### config.mk
export PLATFORM = ihp-sg13g2
export DESIGN_NAME = echo_pipe_serializer
export DESIGN_NICKNAME = d
export VERILOG_FILES = /design/src/rtl/echo_pipe_serializer.sv
export SDC_FILE = /design/constraint.sdc
export NUM_CORES = 1
export LEC_CHECK = 0
export ABC_AREA = 1
export BUFFER_PORTS_ARGS = -buffer_cell sg13g2_buf_4
export CAP_MARGIN = 30
export CORE_UTILIZATION = 40
export DETAILED_ROUTE_END_ITERATION = 10
export PLACE_DENSITY = 0.65
export SETUP_SLACK_MARGIN = 0.15
export SLEW_MARGIN = 10
export SYNTH_ARGS = -nofsm -noshare
export SYNTH_HDL_FRONTEND = slang
export SYNTH_SLANG_ARGS = --single-unit
export TNS_END_PERCENT = 5
### constraint.sdc
create_clock -name clk -period 1.15 [get_ports clk]
set_clock_uncertainty 0.15 [all_clocks]
set_input_delay 0 -clock clk [delete_from_list [all_inputs] [get_ports clk]]
set_output_delay 0 -clock clk [all_outputs]
set_load 0.05 [all_outputs]
### src/rtl/echo_pipe_serializer.sv
`default_nettype none
// ============================================================================
// Module   : echo_pipe_serializer
// Purpose  : Buffers 96-bit pipe messages and emits each as three 32-bit beats.
// Revision : 1.0  initial release
// ============================================================================
module echo_pipe_serializer #(
    parameter int DEPTH = 2
) (
    input  logic        clk,
    input  logic        rst,
    input  logic        i_in_enq_ena,
    input  logic [95:0] i_in_enq_v,
    output logic        o_in_enq_rdy,
    output logic        o_out_enq_ena,
    output logic [31:0] o_out_enq_v,
    output logic        o_out_enq_last,
    input  logic        i_out_enq_rdy
);

    localparam int              c_AW        = $clog2(DEPTH);
    localparam logic [c_AW:0]   c_FULL      = DEPTH[c_AW:0];
    localparam logic [1:0]      c_LAST_BEAT = 2'd2;

    logic [95:0]     r_mem [DEPTH];
    logic [c_AW-1:0] r_wptr;
    logic [c_AW-1:0] r_rptr;
    logic [c_AW:0]   r_count;
    logic [1:0]      r_beat;
    logic            r_live;

    logic            w_empty;
    logic            w_push;
    logic            w_pop;
    logic [95:0]     w_head;

    assign w_empty        = (r_count == '0);
    // r_live keeps RDY low through reset until the first edge after release.
    assign o_in_enq_rdy   = r_live & (r_count != c_FULL);
    assign o_out_enq_ena  = ~w_empty & i_out_enq_rdy;
    assign o_out_enq_last = ~w_empty & (r_beat == c_LAST_BEAT);
    assign w_push         = i_in_enq_ena & o_in_enq_rdy;
    assign w_pop          = o_out_enq_ena & (r_beat == c_LAST_BEAT);
    assign w_head         = r_mem[r_rptr];

    always_comb begin
        o_out_enq_v = w_head[31:0];
        case (r_beat)
            2'd1:    o_out_enq_v = w_head[63:32];
            2'd2:    o_out_enq_v = w_head[95:64];
            default: o_out_enq_v = w_head[31:0];
        endcase
    end

    // Storage array is deliberately left out of reset.
    always_ff @(posedge clk) begin
        if (w_push) begin
            r_mem[r_wptr] <= i_in_enq_v;
        end
    end

    always_ff @(posedge clk or posedge rst) begin
        if (rst) begin
            r_wptr  <= '0;
            r_rptr  <= '0;
            r_count <= '0;
            r_beat  <= '0;
            r_live  <= 1'b0;
        end else begin
            r_live <= 1'b1;
            if (w_push) begin
                r_wptr <= r_wptr + c_AW'(1);
            end
            if (o_out_enq_ena) begin
                if (r_beat == c_LAST_BEAT) begin
                    r_beat <= '0;
                    r_rptr <= r_rptr + c_AW'(1);
                end else begin
                    r_beat <= r_beat + 2'd1;
                end
            end
            case ({w_push, w_pop})
                2'b10:   r_count <= r_count + (c_AW+1)'(1);
                2'b01:   r_count <= r_count - (c_AW+1)'(1);
                default: r_count <= r_count;
            endcase
        end
    end

endmodule
`default_nettype wire

==> impl.org, run 1 <==
** CTS
- For the worst-skew pair, the clock arrives at the later sink with an insertion delay of between 0.3 and 0.4 ns.
- Clock slew at reported path FFs :: 0.03 ns
- Bufs on Longest Clock Path :: 3
- CTS sink count :: 199
- CTS placed an instance of sg13g2_buf_8 at the clock tree root.
- The H-tree generated during clock tree synthesis spans 5 levels.
- TritonCTS built the clock tree.
- Cts bufs inserted :: roughly 50

** Timing
- The max-fanout violation count is 1.
- At the pin with the least slew margin, the transition time is around 0.24 ns.
- Total count of hold-check failures in the final report :: 0
- The number of pins exceeding their max-slew limit in the final report was 0.
- Setup-failing EPs final :: roughly 110
- Of the available clock period, the critical path in the final layout requires 132.0%.
- Headroom to the max-slew limit came out at 90.63%.
- Max Clock Freq :: about 660 MHz
- The worst path in the final design needs a cycle of 1.518 ns, including I/O delays and setup.
- Final critical-path setup slack :: -0.3678 ns
- RSZ-0062 raised after global routing :: yes

** Routing
- Metal3 routed WL :: roughly 16000 µm
- Number of vias in the routed layout :: about 8600
- Wire per inst :: approximately 22 µm
- The pre-antenna-repair detailed-routing pass consisted of 5 iterations.
- Metal2 layer wirelength in the final routing :: 21590 µm
- Wire length reported by the detailed router :: about 38000 µm
- After detailed routing, the number of remaining DRC violations is 0.
- For this block, the initial DRC count from the detailed router was around 420.
- Total length of routed Metal4 wires :: 713 µm
- The count of nets left with antenna violations once routing finished came out at 0.
- In the routed layout, each cell is associated on average with a via count of 5.018.

** Placed design
- Post-placement cell count :: around 1500
- After legalization and detailed placement, the total HPWL measured 28350 µm.
- Buffers added on ports :: about 130
- Once placement finished, the instance area stood at ~0.022 mm².
- At the placement stage, the worst setup path has a slack of -0.07570 ns.
- Routability-driven placement congestion ratio :: roughly 0.52

** Final layout
- Storage element area :: around 0.0098 mm²
- Count of filler cells inserted in the layout :: between 2000 and 2500
- Layout-stage area growth over the synthesis result :: 49.00%
- Share of post-route cells with drive strength above 1 :: 21.11%
- Area occupied by multi-input gates :: ~0.0063 mm²
- Count of inserted antenna diode cells :: 0
- Post-route design area :: between 0.02 and 0.03 mm²
- Cells fill 60.22% of the core in the end.
- Nets :: 1809
- The finished layout holds approximately 1700 standard cells, fillers aside.

** Die
- The total area inside the core boundary comes to about 0.044 mm².
- Initial Utilization :: about two fifths
- Horizontal die dimension :: between 200 and 250 µm
- Floorplan die area :: 0.05987 mm²
- The floorplan has 55 rows.
- Tapcell Cnt :: 0
- For this design the top-level I/O count stands at between 100 and 150.
- The die is 244.7 µm tall.

** Outcome
- Outcome :: finished with violations
- Failing checks :: max-fanout violations, negative setup slack

** Logic synthesis
- A synthesized cell averages 15.30 µm².
- Number of distinct library cells after synthesis :: 21
- Synth warn :: 1
- Of the synthesized area, sequential elements account for 55.44%.
- Summing every instance area after synthesis gives roughly 0.018 mm².
- Cell count after synthesis :: ~1100
- After synthesis the netlist holds a flip-flop and latch count of about 200.

** GRT
- The first global-routing pass estimated 58270 µm of wire.
- Vias in the first global route :: approximately 9000
- Global routing used 8.385% of the available tracks across all layers.
- Maximum number of pins on one net before global-route repair :: 17
- Initial antenna violation count :: 0
- Congestion Overflow GR :: 0

** Worst setup path
- The worst setup path is captured at an output port.
- Critical path startpoint category :: flip-flop
- STA puts the critical path data arrival time at 1.37 ns.
- Maximum fanout count along the critical path :: 8
- At the worst endpoint, the required time is 1.00 ns.
- Crit path kind :: reg -> out

** Power
- Leakage Power :: approximately 1.3 µW
- In this run the power density over the cells is about 1300 mW/mm².
- IR analysis of the VDD net gives a maximum drop of roughly 23 mV.
- Sum of internal, switching and leakage power :: 34770 µW

** Hold path
- Worst min path class :: in -> reg

** Flow run
- Across the run, the number of max-cap violations was 0.
## worst paths after layout
| check | depth (start not counted) | from | to | slack [ns] |
|---|---|---|---|---|
| max | 9 | r_beat[0]$_DFFE_PP0P_ | o_out_enq_v[21] | -0.37 |
| min in group asynchronous | 3 | rst | r_rptr$_DFFE_PP0P_ | 0.26 |
| max reg2reg | 8 | r_count[1]$_DFFE_PP0P_ | r_mem[0][83]$_DFFE_PP_ | -0.11 |
| max in group asynchronous | 3 | rst | r_beat[1]$_DFFE_PP0P_ | 0.56 |
| min | 4 | i_in_enq_v[3] | r_mem[0][3]$_DFFE_PP_ | 0.04 |
| min reg2reg | 2 | r_mem[0][3]$_DFFE_PP_ | r_mem[0][3]$_DFFE_PP_ | 0.13 |
## cell type report
type	instances	share of cell area [%]
clock inverter	7	0.1454
tie	193	5.346
inverter	138	2.915
timing repair buffer	391	24.62
clock buffer	50	5.768
sequential	199	37.23
multi-input combinational	737	23.97
## report_power, final
group	total (µW)	internal, µW	switching (µW)
Sequential	14800	13700	1090
Combinational	13600	6650	6960
Clock	6320	4160	2160
## cell usage after synthesis
| cell | instances | area [µm²] |
|---|---|---|
| sg13g2_buf_1 | 10 | 72.58 |
| sg13g2_nor2_1 | 4 | 29.03 |
| sg13g2_a21oi_1 | 32 | 290.3 |
| sg13g2_inv_4 | 1 | 10.89 |
| sg13g2_inv_1 | 135 | 734.8 |
| sg13g2_buf_2 | 18 | 163.3 |
| sg13g2_buf_4 | 41 | 595.1 |
| sg13g2_nor2_2 | 4 | 43.55 |
| sg13g2_xnor2_1 | 3 | 43.55 |
| sg13g2_nor3_2 | 2 | 32.66 |
| sg13g2_nand3_1 | 36 | 326.6 |
| sg13g2_nor3_1 | 1 | 9.072 |
| sg13g2_dfrbpq_1 | 199 | 9749 |
| sg13g2_nand2_1 | 330 | 2395 |
| sg13g2_nand2b_1 | 33 | 299.4 |
| sg13g2_inv_2 | 2 | 14.52 |
| sg13g2_nor2b_1 | 33 | 299.4 |
| sg13g2_o21ai_1 | 258 | 2341 |
| sg13g2_tiehi | 1 | 7.258 |
| sg13g2_buf_8 | 5 | 117.9 |
| sg13g2_nand2_2 | 1 | 10.89 |
## flip-flops by register name, indices dropped and copies added (netlist names)
register / flops
r_live: 1
r_rptr: 1
r_mem: 192
r_beat: 2
r_wptr: 1
r_count: 2
## metrics by stage
step	setup TNS, ns	hold WS (ns)
6_report	-13.55	0.04199
5_1_grt	-30.29	0.001713
4_1_cts	-13.82	0.01922
3_5_place_dp	-2.787	0.04704
3_3_place_gp	-0.8666	0.04361
2_1_floorplan	0	-0.02609
## critical path: stages, from the launching register on
cell,delay (ns)
sg13g2_dfrbpq_1,0.17
sg13g2_inv_2,0.04
sg13g2_nor2_2,0.07
sg13g2_buf_8,0.11
sg13g2_buf_1,0.08
sg13g2_nand2_1,0.04
sg13g2_o21ai_1,0.06
sg13g2_o21ai_1,0.18
sg13g2_nand2_2,0.13
sg13g2_buf_8,0.12
## cells in the final DEF, fill, tap and decap left out, drive strengths merged
cell and count:
nand3 36, dlygate4sd3 100, buf 341, inv 145, tiehi 193, nand2 331
a21oi 32, o21ai 258, nand2b 33, nor2 8, nor3 3, dfrbpq 199
xnor2 3, nor2b 33
## what timing repair did
item,4_1_cts,5_1_grt
gates resized for setup,120,41
hold buffers,99,1
setup endpoints to repair,229,232
hold endpoints to repair,205,1
setup buffers,6,5
pin swaps,30,30
## metal layers
layer / up-vias / share of wire [%] / track usage [%]
Metal4: 0 / 1.9 / 0
Metal1: 4732 / - / -
Metal3: 124 / 41 / 12.77
Metal5: - / 0 / 0
Metal2: 3750 / 57 / 21.65
## logic make-up (layout without fill, tap and decap cells)
| kind of cell | after synthesis | after routing | share of synthesized area [%] |
|---|---|---|---|
| and+or+nand+nor | 444 | 444 | 19.59 |
| AOI/OAI and AO/OA | 290 | 290 | 14.96 |
| DFF | 199 | 199 | 55.44 |
| buffers and inverters | 212 | 586 | 9.719 |
| xor gates and xnor gates | 3 | 3 | 0.2476 |
| other | 1 | 193 | 0.04127 |
Note: power is estimated with default switching activity, not from simulation.
==> run 2, diff against run 1 <==
Settings changed: REMOVE_ABC_BUFFERS set to 1.
==> impl.org, run 2 (synthesized netlist as in run 1, its figures left out) <==
** Outcome
- The flow ran to the end, but the final reports show violations.
- Failing checks :: max-fanout violations, negative setup slack

** Final layout
- Share of the core filled with cells in the final layout :: slightly below 60%
- Area occupied by multi-input gates :: 0.006242 mm²
- Number of flip-flops under the largest register name :: 192
- Compared with the post-synthesis result, the final layout area differs by 47.53%.
- The library cell used most frequently in the layout, excluding fill and tap cells, is sg13g2_nand2_1.
- Registers with the highest flip-flop counts :: r_mem: 192 flops, r_beat: 2 flops, r_count: 2 flops
- Storage element area :: between 0.009 and 0.01 mm²
- The layout has 2301 filler cells.
- Nets :: about 1800
- Share of post-route cells with drive strength above 1 :: 20.33%
- Most frequent cells in the layout :: sg13g2_nand2_1, sg13g2_o21ai_1, sg13g2_dfrbpq_1
- Count of inserted antenna diode cells :: 0
- Register ranked first by flip-flop count :: r_mem

** Timing
- Total count of hold-check failures in the final report :: 0
- Slew margin rel. :: 91.12%
- Final worst path period need :: 1.465 ns
- In the post-route analysis, the smallest setup slack over all paths is -0.3148 ns.
- RSZ-0062 raised after global routing :: yes
- For the pin with the worst max-slew slack, the measured transition is approximately 0.22 ns.
- Post-route fraction of the period consumed by the critical path :: 127.4%
- The max-fanout violation count was 1.
- Final hold slack :: 0.04874 ns
- Setup violations remaining at the end of the flow were counted as between 100 and 150.
- Static timing analysis puts the maximum clock frequency at between 600 and 700 MHz.
- The number of pins exceeding their max-slew limit in the final report came to 0.

** Power
- Sequential cells burn a little over two fifths of the power.
- For this design the static power due to leakage is approximately 1.3 µW.
- Design internal power :: between 20000 and 25000 µW
- Total net switching power :: 9828 µW
- In this run switching power makes up 28.84% of total power.
- Relative contribution of the clock network to total power :: around 18%
- Logic gate share of total power :: a little under two fifths
- In this run the power density over the cells is ~1300 mW/mm².
- Worst ir drop on vdd :: between 20 and 25 mV

** GRT
- Vias in the first global route :: just under 9000
- Maximum number of pins on one net before global-route repair :: 17
- Overall global routing resource usage :: around 7.9%
- Congestion Overflow GR :: 0
- Wire length of the first global-routing pass :: around 56000 µm
- Initial antenna violation count :: 0

** CTS
- CTS sink count :: approximately 200
- CTS tree :: done
- Clock slew at reported path FFs :: ~0.030 ns
- CTS Root Cell :: sg13g2_buf_8
- The longest clock path from root to sink contains 3 buffers.
- Clock latency on the worst-skew pair, taken at its later pin, is between 0.3 and 0.4 ns.
- The number of clock buffers added by TritonCTS is between 40 and 50.
- The clock tree synthesis step divided the H-tree into 5 levels.

** Routing
- The detail route stage leaves a number of antenna-violating nets equal to 0.
- Wire per inst :: about 21 µm
- The first TritonRoute pass finished after 4 iterations.
- Post-route DRC :: 0
- Number of vias in the routed layout :: 8415
- Average via count per standard cell :: around 4.9
- Summed over all layers, the routed wires come to around 35000 µm.
- DR iter-0 viols :: about 310

** Worst setup path
- The critical path contains buffers and inverters numbering 5 combined.
- For this run, the slowest stage of the critical path takes between 0.15 and 0.2 ns.
- Data required, critical path :: 1.00 ns
- Slowest CP cell :: sg13g2_dfrbpq_1
- The worst setup path is launched from a flip-flop.
- Among cell families on the critical path, the largest total delay comes from buffers and inverters.
- Kind of end point of the critical path :: output port
- Of all nets on the critical path, the largest fanout is 6.
- Walking the worst path, the cells encountered are inv_2 > nand2_2 > buf_8 > buf_16 > buf_2 > o21ai_1 > o21ai_1 > nand2_2 > buf_8.
- The worst setup path is of the reg -> out kind.
- Data arrival time at the worst-slack endpoint :: approximately 1.3 ns

** Flow run
- Max-capacitance violation count :: 0

** Die
- Std-Cell Core Area :: approximately 0.044 mm²
- Floorplan die area :: about 0.060 mm²
- Pin placement for this block handled between 100 and 150 I/O pins.
- For this configuration, the core starts out at a cell density of 40.42%.
- DIE HEIGHT :: 244.7 µm
- Number of standard-cell rows in the floorplan :: 55
- Tapcell Cnt :: 0
- Horizontal die dimension :: around 240 µm

** Placed design
- At the end of routability-driven placement, the weighted congestion stood at between 0.4 and 0.5.
- Detailed placement finished with a half-perimeter wire length of 26240 µm.
- Buffers added on ports :: around 130

** Hold path
- The worst hold path belongs to the class in -> reg.
==> run 2: through the flow <==
stage | area [µm²] | TNS [ns] | instances | setup slack [ns] | total power, µW
2_1_floorplan | 18030 | -378.44 | 1267 | -2.417 | 21060
3_3_place_gp | 21760 | 0 | 1545 | 0.001409 | 25420
3_5_place_dp | 21760 | -0.5203 | 1545 | -0.03424 | 25650
4_1_cts | 25690 | -12.75 | 1705 | -0.3404 | 33910
5_1_grt | 25940 | -27.76 | 1712 | -0.4318 | 35810
6_report | 25940 | -11.85 | 1712 | -0.3148 | 34080
==> run 2: worst paths after layout <==
kind	start	to	slack, ns	cells after the start
setup reg to reg	r_count[1]$_DFFE_PP0P_	r_mem[0][85]$_DFFE_PP_	-0.08	8
max in group asynchronous	rst	r_wptr$_DFFE_PP0P_	0.57	3
hold / removal	i_in_enq_v[22]	r_mem[1][22]$_DFFE_PP_	0.05	4
min in group asynchronous	rst	r_rptr$_DFFE_PP0P_	0.25	3
setup / recovery	r_beat[0]$_DFFE_PP0P_	o_out_enq_v[18]	-0.31	9
hold reg to reg	r_mem[0][16]$_DFFE_PP_	r_mem[0][16]$_DFFE_PP_	0.14	2
==> run 2: final cells by class <==
class	instances	area share (%)
Inverter	138	3.028
Clock buffer	49	5.798
Timing Repair Buffer	389	23.98
Clock inverter	7	0.1469
Tie cell	193	5.399
Sequential cell	199	37.59
Multi-Input combinational cell	737	24.06
==> run 2: power by group through the flow <==
stage                     logic, µW  clock network [µW]  registers (µW)
final                         13100                6250           14800
after global routing          14100                6680           15000
after CTS                     12800                6360           14800
after detailed placement      10800                   0           14800
after global placement        10700                   0           14800
after floorplan                6420                   0           14600
==> run 2: worst min-delay path: cells and delay by family <==
family,cells,cell delay [ns]
buffers and inverters,3,0.47
AOI/OAI and AO/OA,1,0.06
==> run 2: layer usage <==
| layer | global-route usage [%] | vias up | routed length, µm |
|---|---|---|---|
| Metal2 | 19.78 | 3599 | 19730 |
| Metal4 | 0.02922 | 0 | 454 |
| Metal1 | - | 4722 | - |
| Metal3 | 12.51 | 94 | 15280 |
| Metal5 | 0 | - | 0 |
==> run 2: repair_timing <==
action	CTS	global route
setup buffers	5	7
endpoints found under the hold margin	205	0
pin swaps	16	19
setup endpoints to repair	230	232
hold buffers	99	0
resized for setup	108	29
==> run 3, diff against run 2 <==
Settings changed: ABC_AREA 1 to not set.
==> impl.org, run 3 <==
** Worst setup path
- In this run the worst path has a maximum fanout of 8.
- Data arrival time at the worst-slack endpoint :: 1.35 ns
- Crit path kind :: reg -> out
- Beginning of the worst register-to-register path :: r_live$_DFF_PP0_
- Endpoint of the most critical register-to-register path :: r_mem[1][48]$_DFFE_PP_
- STA puts the critical path data required time at 1.00 ns.
- STA classifies the critical path startpoint as a flip-flop.
- Slack of the worst reg-to-reg path :: 0.01 ns
- STA classifies the critical path endpoint as an output port.
- Measured in cells, the most critical reg-to-reg path has a length of 6.

** GRT
- For this run, the total global-route usage over all layers was measured as 6.788%.
- GR Layer Usage Metal4 :: 0%
- For this run, global-route usage on Metal2 was measured as 16.73%.
- Entering global routing, the biggest net connects 17 pins.
- The number of global-route vias before repair is 7041.
- Congestion Overflow GR :: 0
- Layer with the highest usage after global routing :: Metal2
- The initial antenna violation count came to 0.
- Wire length of the first global-routing pass :: a little under 50000 µm
- Metal3 capacity usage during global routing :: about 11%

** CTS
- CTS sink count :: 199
- Clock slew at reported path FFs :: roughly 0.03 ns
- CTS Root Cell :: sg13g2_buf_8
- In this run the number of H-tree levels came out at 5.
- Clock latency on the worst-skew pair :: approximately 0.37 ns
- Number of hold buffers added after CTS :: between 90 and 100
- Bufs on Longest Clock Path :: 3
- In this run, CTS created clock tree buffers numbering between 40 and 50.
- CTS tree :: done

** Routing
- After detailed routing, the average wire length per cell comes to 26.41 µm.
- Once detail routing completed, the nets flagged for antenna violations numbered 0.
- The final route contains between 6000 and 7000 vias.
- After detailed routing, the number of remaining DRC violations is 0.
- Wire length reported by the detailed router :: slightly above 30000 µm
- DR iter-0 viols :: between 150 and 200
- For this run, the detailed router's first-pass iteration total came to 4.
- After detailed routing, the number of vias per cell comes to 5.223.

** Outcome
- Outcome :: finished with violations
- Failing checks :: negative hold slack, max-fanout violations, negative setup slack

** Timing
- Total count of hold-check failures in the final report :: 23
- Subtracting the final worst setup slack from the clock period gives between 1.5 and 2 ns.
- At the pin with the least slew margin, the transition time is about 0.28 ns.
- Setup-failing EPs final :: 34
- The final critical path takes up 130.6% of the cycle.
- Max Clock Freq :: around 670 MHz
- Setup slack on the critical path of the routed design comes to -0.3514 ns.
- RSZ-0062 raised after global routing :: yes
- The worst pin sits at a relative slew slack of about nine tenths.
- Max Transition Viols Final :: 0
- Pins over their fanout limit :: 1
- Final hold slack :: -0.1476 ns

** Logic synthesis
- Post-synth top area share :: 54.31%
- Mux contribution to synthesized area :: 39.20%
- Synth warn :: 1
- Averaged over all synthesized cells, the footprint is ~28 µm².
- Number of synthesized register bits :: between 150 and 200
- Largest cells by area after synthesis :: sg13g2_dfrbpq_1, sg13g2_mux2_1, sg13g2_mux4_1
- After synthesis, the largest family of logic cells by area is multiplexers.
- Summed over all instances, the cell type with the most area after synthesis is sg13g2_dfrbpq_1.
- In this run, distinct cell masters in the synthesized netlist total 26.
- The synthesized netlist devotes between 1 and 1.5% of its cell area to simple gates.
- The most used flip-flop cell after synthesis is sg13g2_dfrbpq_1.
- Post-synthesis cell area :: between 0.015 and 0.02 mm²
- Summing the areas of all xor and xnor instances in the mapped netlist gives less than 1% of the synthesized area.
- By instance count, the leading cell after synthesis is sg13g2_mux2_1.
- Summing the areas of all compound-gate instances in the mapped netlist gives less than 1% of the synthesized area.
- For this run, the register share of the synthesized area comes to between 50% and 60%.
- The cell count after synthesis came out at ~630.
- Most instantiated cells after synthesis :: sg13g2_mux2_1, sg13g2_dfrbpq_1, sg13g2_mux4_1

** Hold path
- Sink of the worst hold path :: r_count[0]$_DFFE_PP0P_
- The min-delay analysis places its worst path in the category in -> reg.
- Worst hold path cell count :: 5
- The worst hold path begins at i_in_enq_ena.

** Die
- The die is around 250 µm tall.
- Measured along the x axis, the die boundary spans approximately 250 µm.
- For this design the top-level I/O count stands at around 140.
- After floorplanning, the core was divided into between 50 and 60 placement rows.
- Across the placement rows, the number of tap cells is 0.
- The floorplan step defined a core boundary enclosing 0.04391 mm².
- Initial Utilization :: roughly two fifths
- The floorplan step defined a die boundary enclosing a little over 0.06 mm².

** Power
- The analysis attributes to cell leakage a power of approximately 1.4 µW.
- Power spread over the standard cell area amounts to approximately 1400 mW/mm².
- VDD sags by at most 14.39 mV.

** Final layout
- The sequential cells in the finished layout cover a total of just under 0.01 mm².
- Area occupied by multi-input gates :: between 0.007 and 0.008 mm²
- The filler cells instantiated in the layout total 2113.
- Leaving out fill and tap cells, the most frequent cell in the layout is sg13g2_mux2_1.
- Share of the core filled with cells in the final layout :: between 50 and 60%
- Count of inserted antenna diode cells :: 0
- In the layout the commonest cells are sg13g2_mux2_1, sg13g2_dfrbpq_1, sg13g2_tiehi.
- Post-route design area :: 0.02547 mm²
- Registers with the highest flip-flop counts :: r_mem: 192 flops, r_beat: 2 flops, r_count: 2 flops
- Of the cells placed in the final design, the portion with a size suffix greater than 1 is roughly a quarter.
- The register with the most flip-flops in the layout has ~190 of them.
- The final layout contains roughly 1300 nets.
- Compared with the post-synthesis result, the final layout area differs by 41.88%.
- Register ranked first by flip-flop count :: r_mem

** Placed design
- Prior to clock tree synthesis, the placed netlist has a worst setup slack of -0.03751 ns.
- Summed over all nets, the half-perimeter wirelength after detailed placement is 22830 µm.
- Routability-driven placement congestion ratio :: roughly 0.5
- After detailed placement, the total cell area comes to ~0.022 mm².
- Input and output buffers added on the ports amount to between 100 and 150.

** Flow run
- Max-capacitance violation count :: 0
[run 3: through the flow]
| stage | std cells | TNS [ns] | power (µW) |
|---|---|---|---|
| 6_report | 1156 | -10.11 | 36210 |
| 5_1_grt | 1156 | -15.90 | 37900 |
| 4_1_cts | 1156 | -11.90 | 36490 |
| 3_5_place_dp | 1001 | -0.4753 | 29450 |
| 3_3_place_gp | 1001 | -0.6124 | 29310 |
| 2_1_floorplan | 776 | -543.23 | 24890 |
[run 3: cell families (layout without fill, tap and decap cells)]
kind of cell,count (synthesis),in the layout
multiplexers,352,352
flip-flops,199,199
buffers and inverters,51,382
AND/OR/NAND/NOR,21,21
AO/OA/AOI/OAI,7,7
XOR/XNOR,2,2
other,1,193
[run 3: area by class of cell]
class / instances / area share (%)
Clock buffer: 49 / 5.906
Clock inverter: 7 / 0.1496
Inverter: 2 / 0.04275
Timing Repair Buffer: 324 / 21.30
Sequential cell: 199 / 38.30
Multi-Input combinational cell: 382 / 28.80
Tie cell: 193 / 5.500
[run 3: worst max-delay path: stages, from the launching register on]
cell and delay [ns]:
sg13g2_dfrbpq_2 0.22, sg13g2_buf_8 0.11, sg13g2_buf_8 0.09, sg13g2_buf_8 0.08, sg13g2_mux2_1 0.16, sg13g2_mux4_1 0.20
sg13g2_buf_4 0.11
[run 3: layer usage]
layer / vias up / wire (µm)
Metal1: 3398 / -
Metal2: 2626 / 16980
Metal3: 14 / 13500
Metal4: 0 / 44
Metal5: - / 0
[run 3: power breakdown]
group	switching, µW	internal [µW]
logic	5750	8740
clock network	2140	4150
registers	1340	14100
total	9230	27000
[run 3: worst max path at each step]
stage	startpoint	slack, ns	cells after the start	to
floorplan	r_count[0]$_DFFE_PP0P_	-2.98	3	r_mem[1][0]$_DFFE_PP_
global placement	r_count[0]$_DFFE_PP0P_	-0.04	6	r_mem[1][83]$_DFFE_PP_
detailed placement	r_count[0]$_DFFE_PP0P_	-0.04	6	r_mem[1][46]$_DFFE_PP_
CTS	r_beat[0]$_DFFE_PP0P_	-0.41	5	o_out_enq_v[0]
global route	r_beat[0]$_DFFE_PP0P_	-0.44	6	o_out_enq_v[8]
finish	r_beat[0]$_DFFE_PP0P_	-0.35	6	o_out_enq_v[8]
[run 3: what timing repair did]
action	in CTS	in global routing
gates resized for setup	27	14
endpoints found under the hold margin	205	22
pin swaps	4	4
endpoints found under the setup margin	228	232
setup buffers	1	0
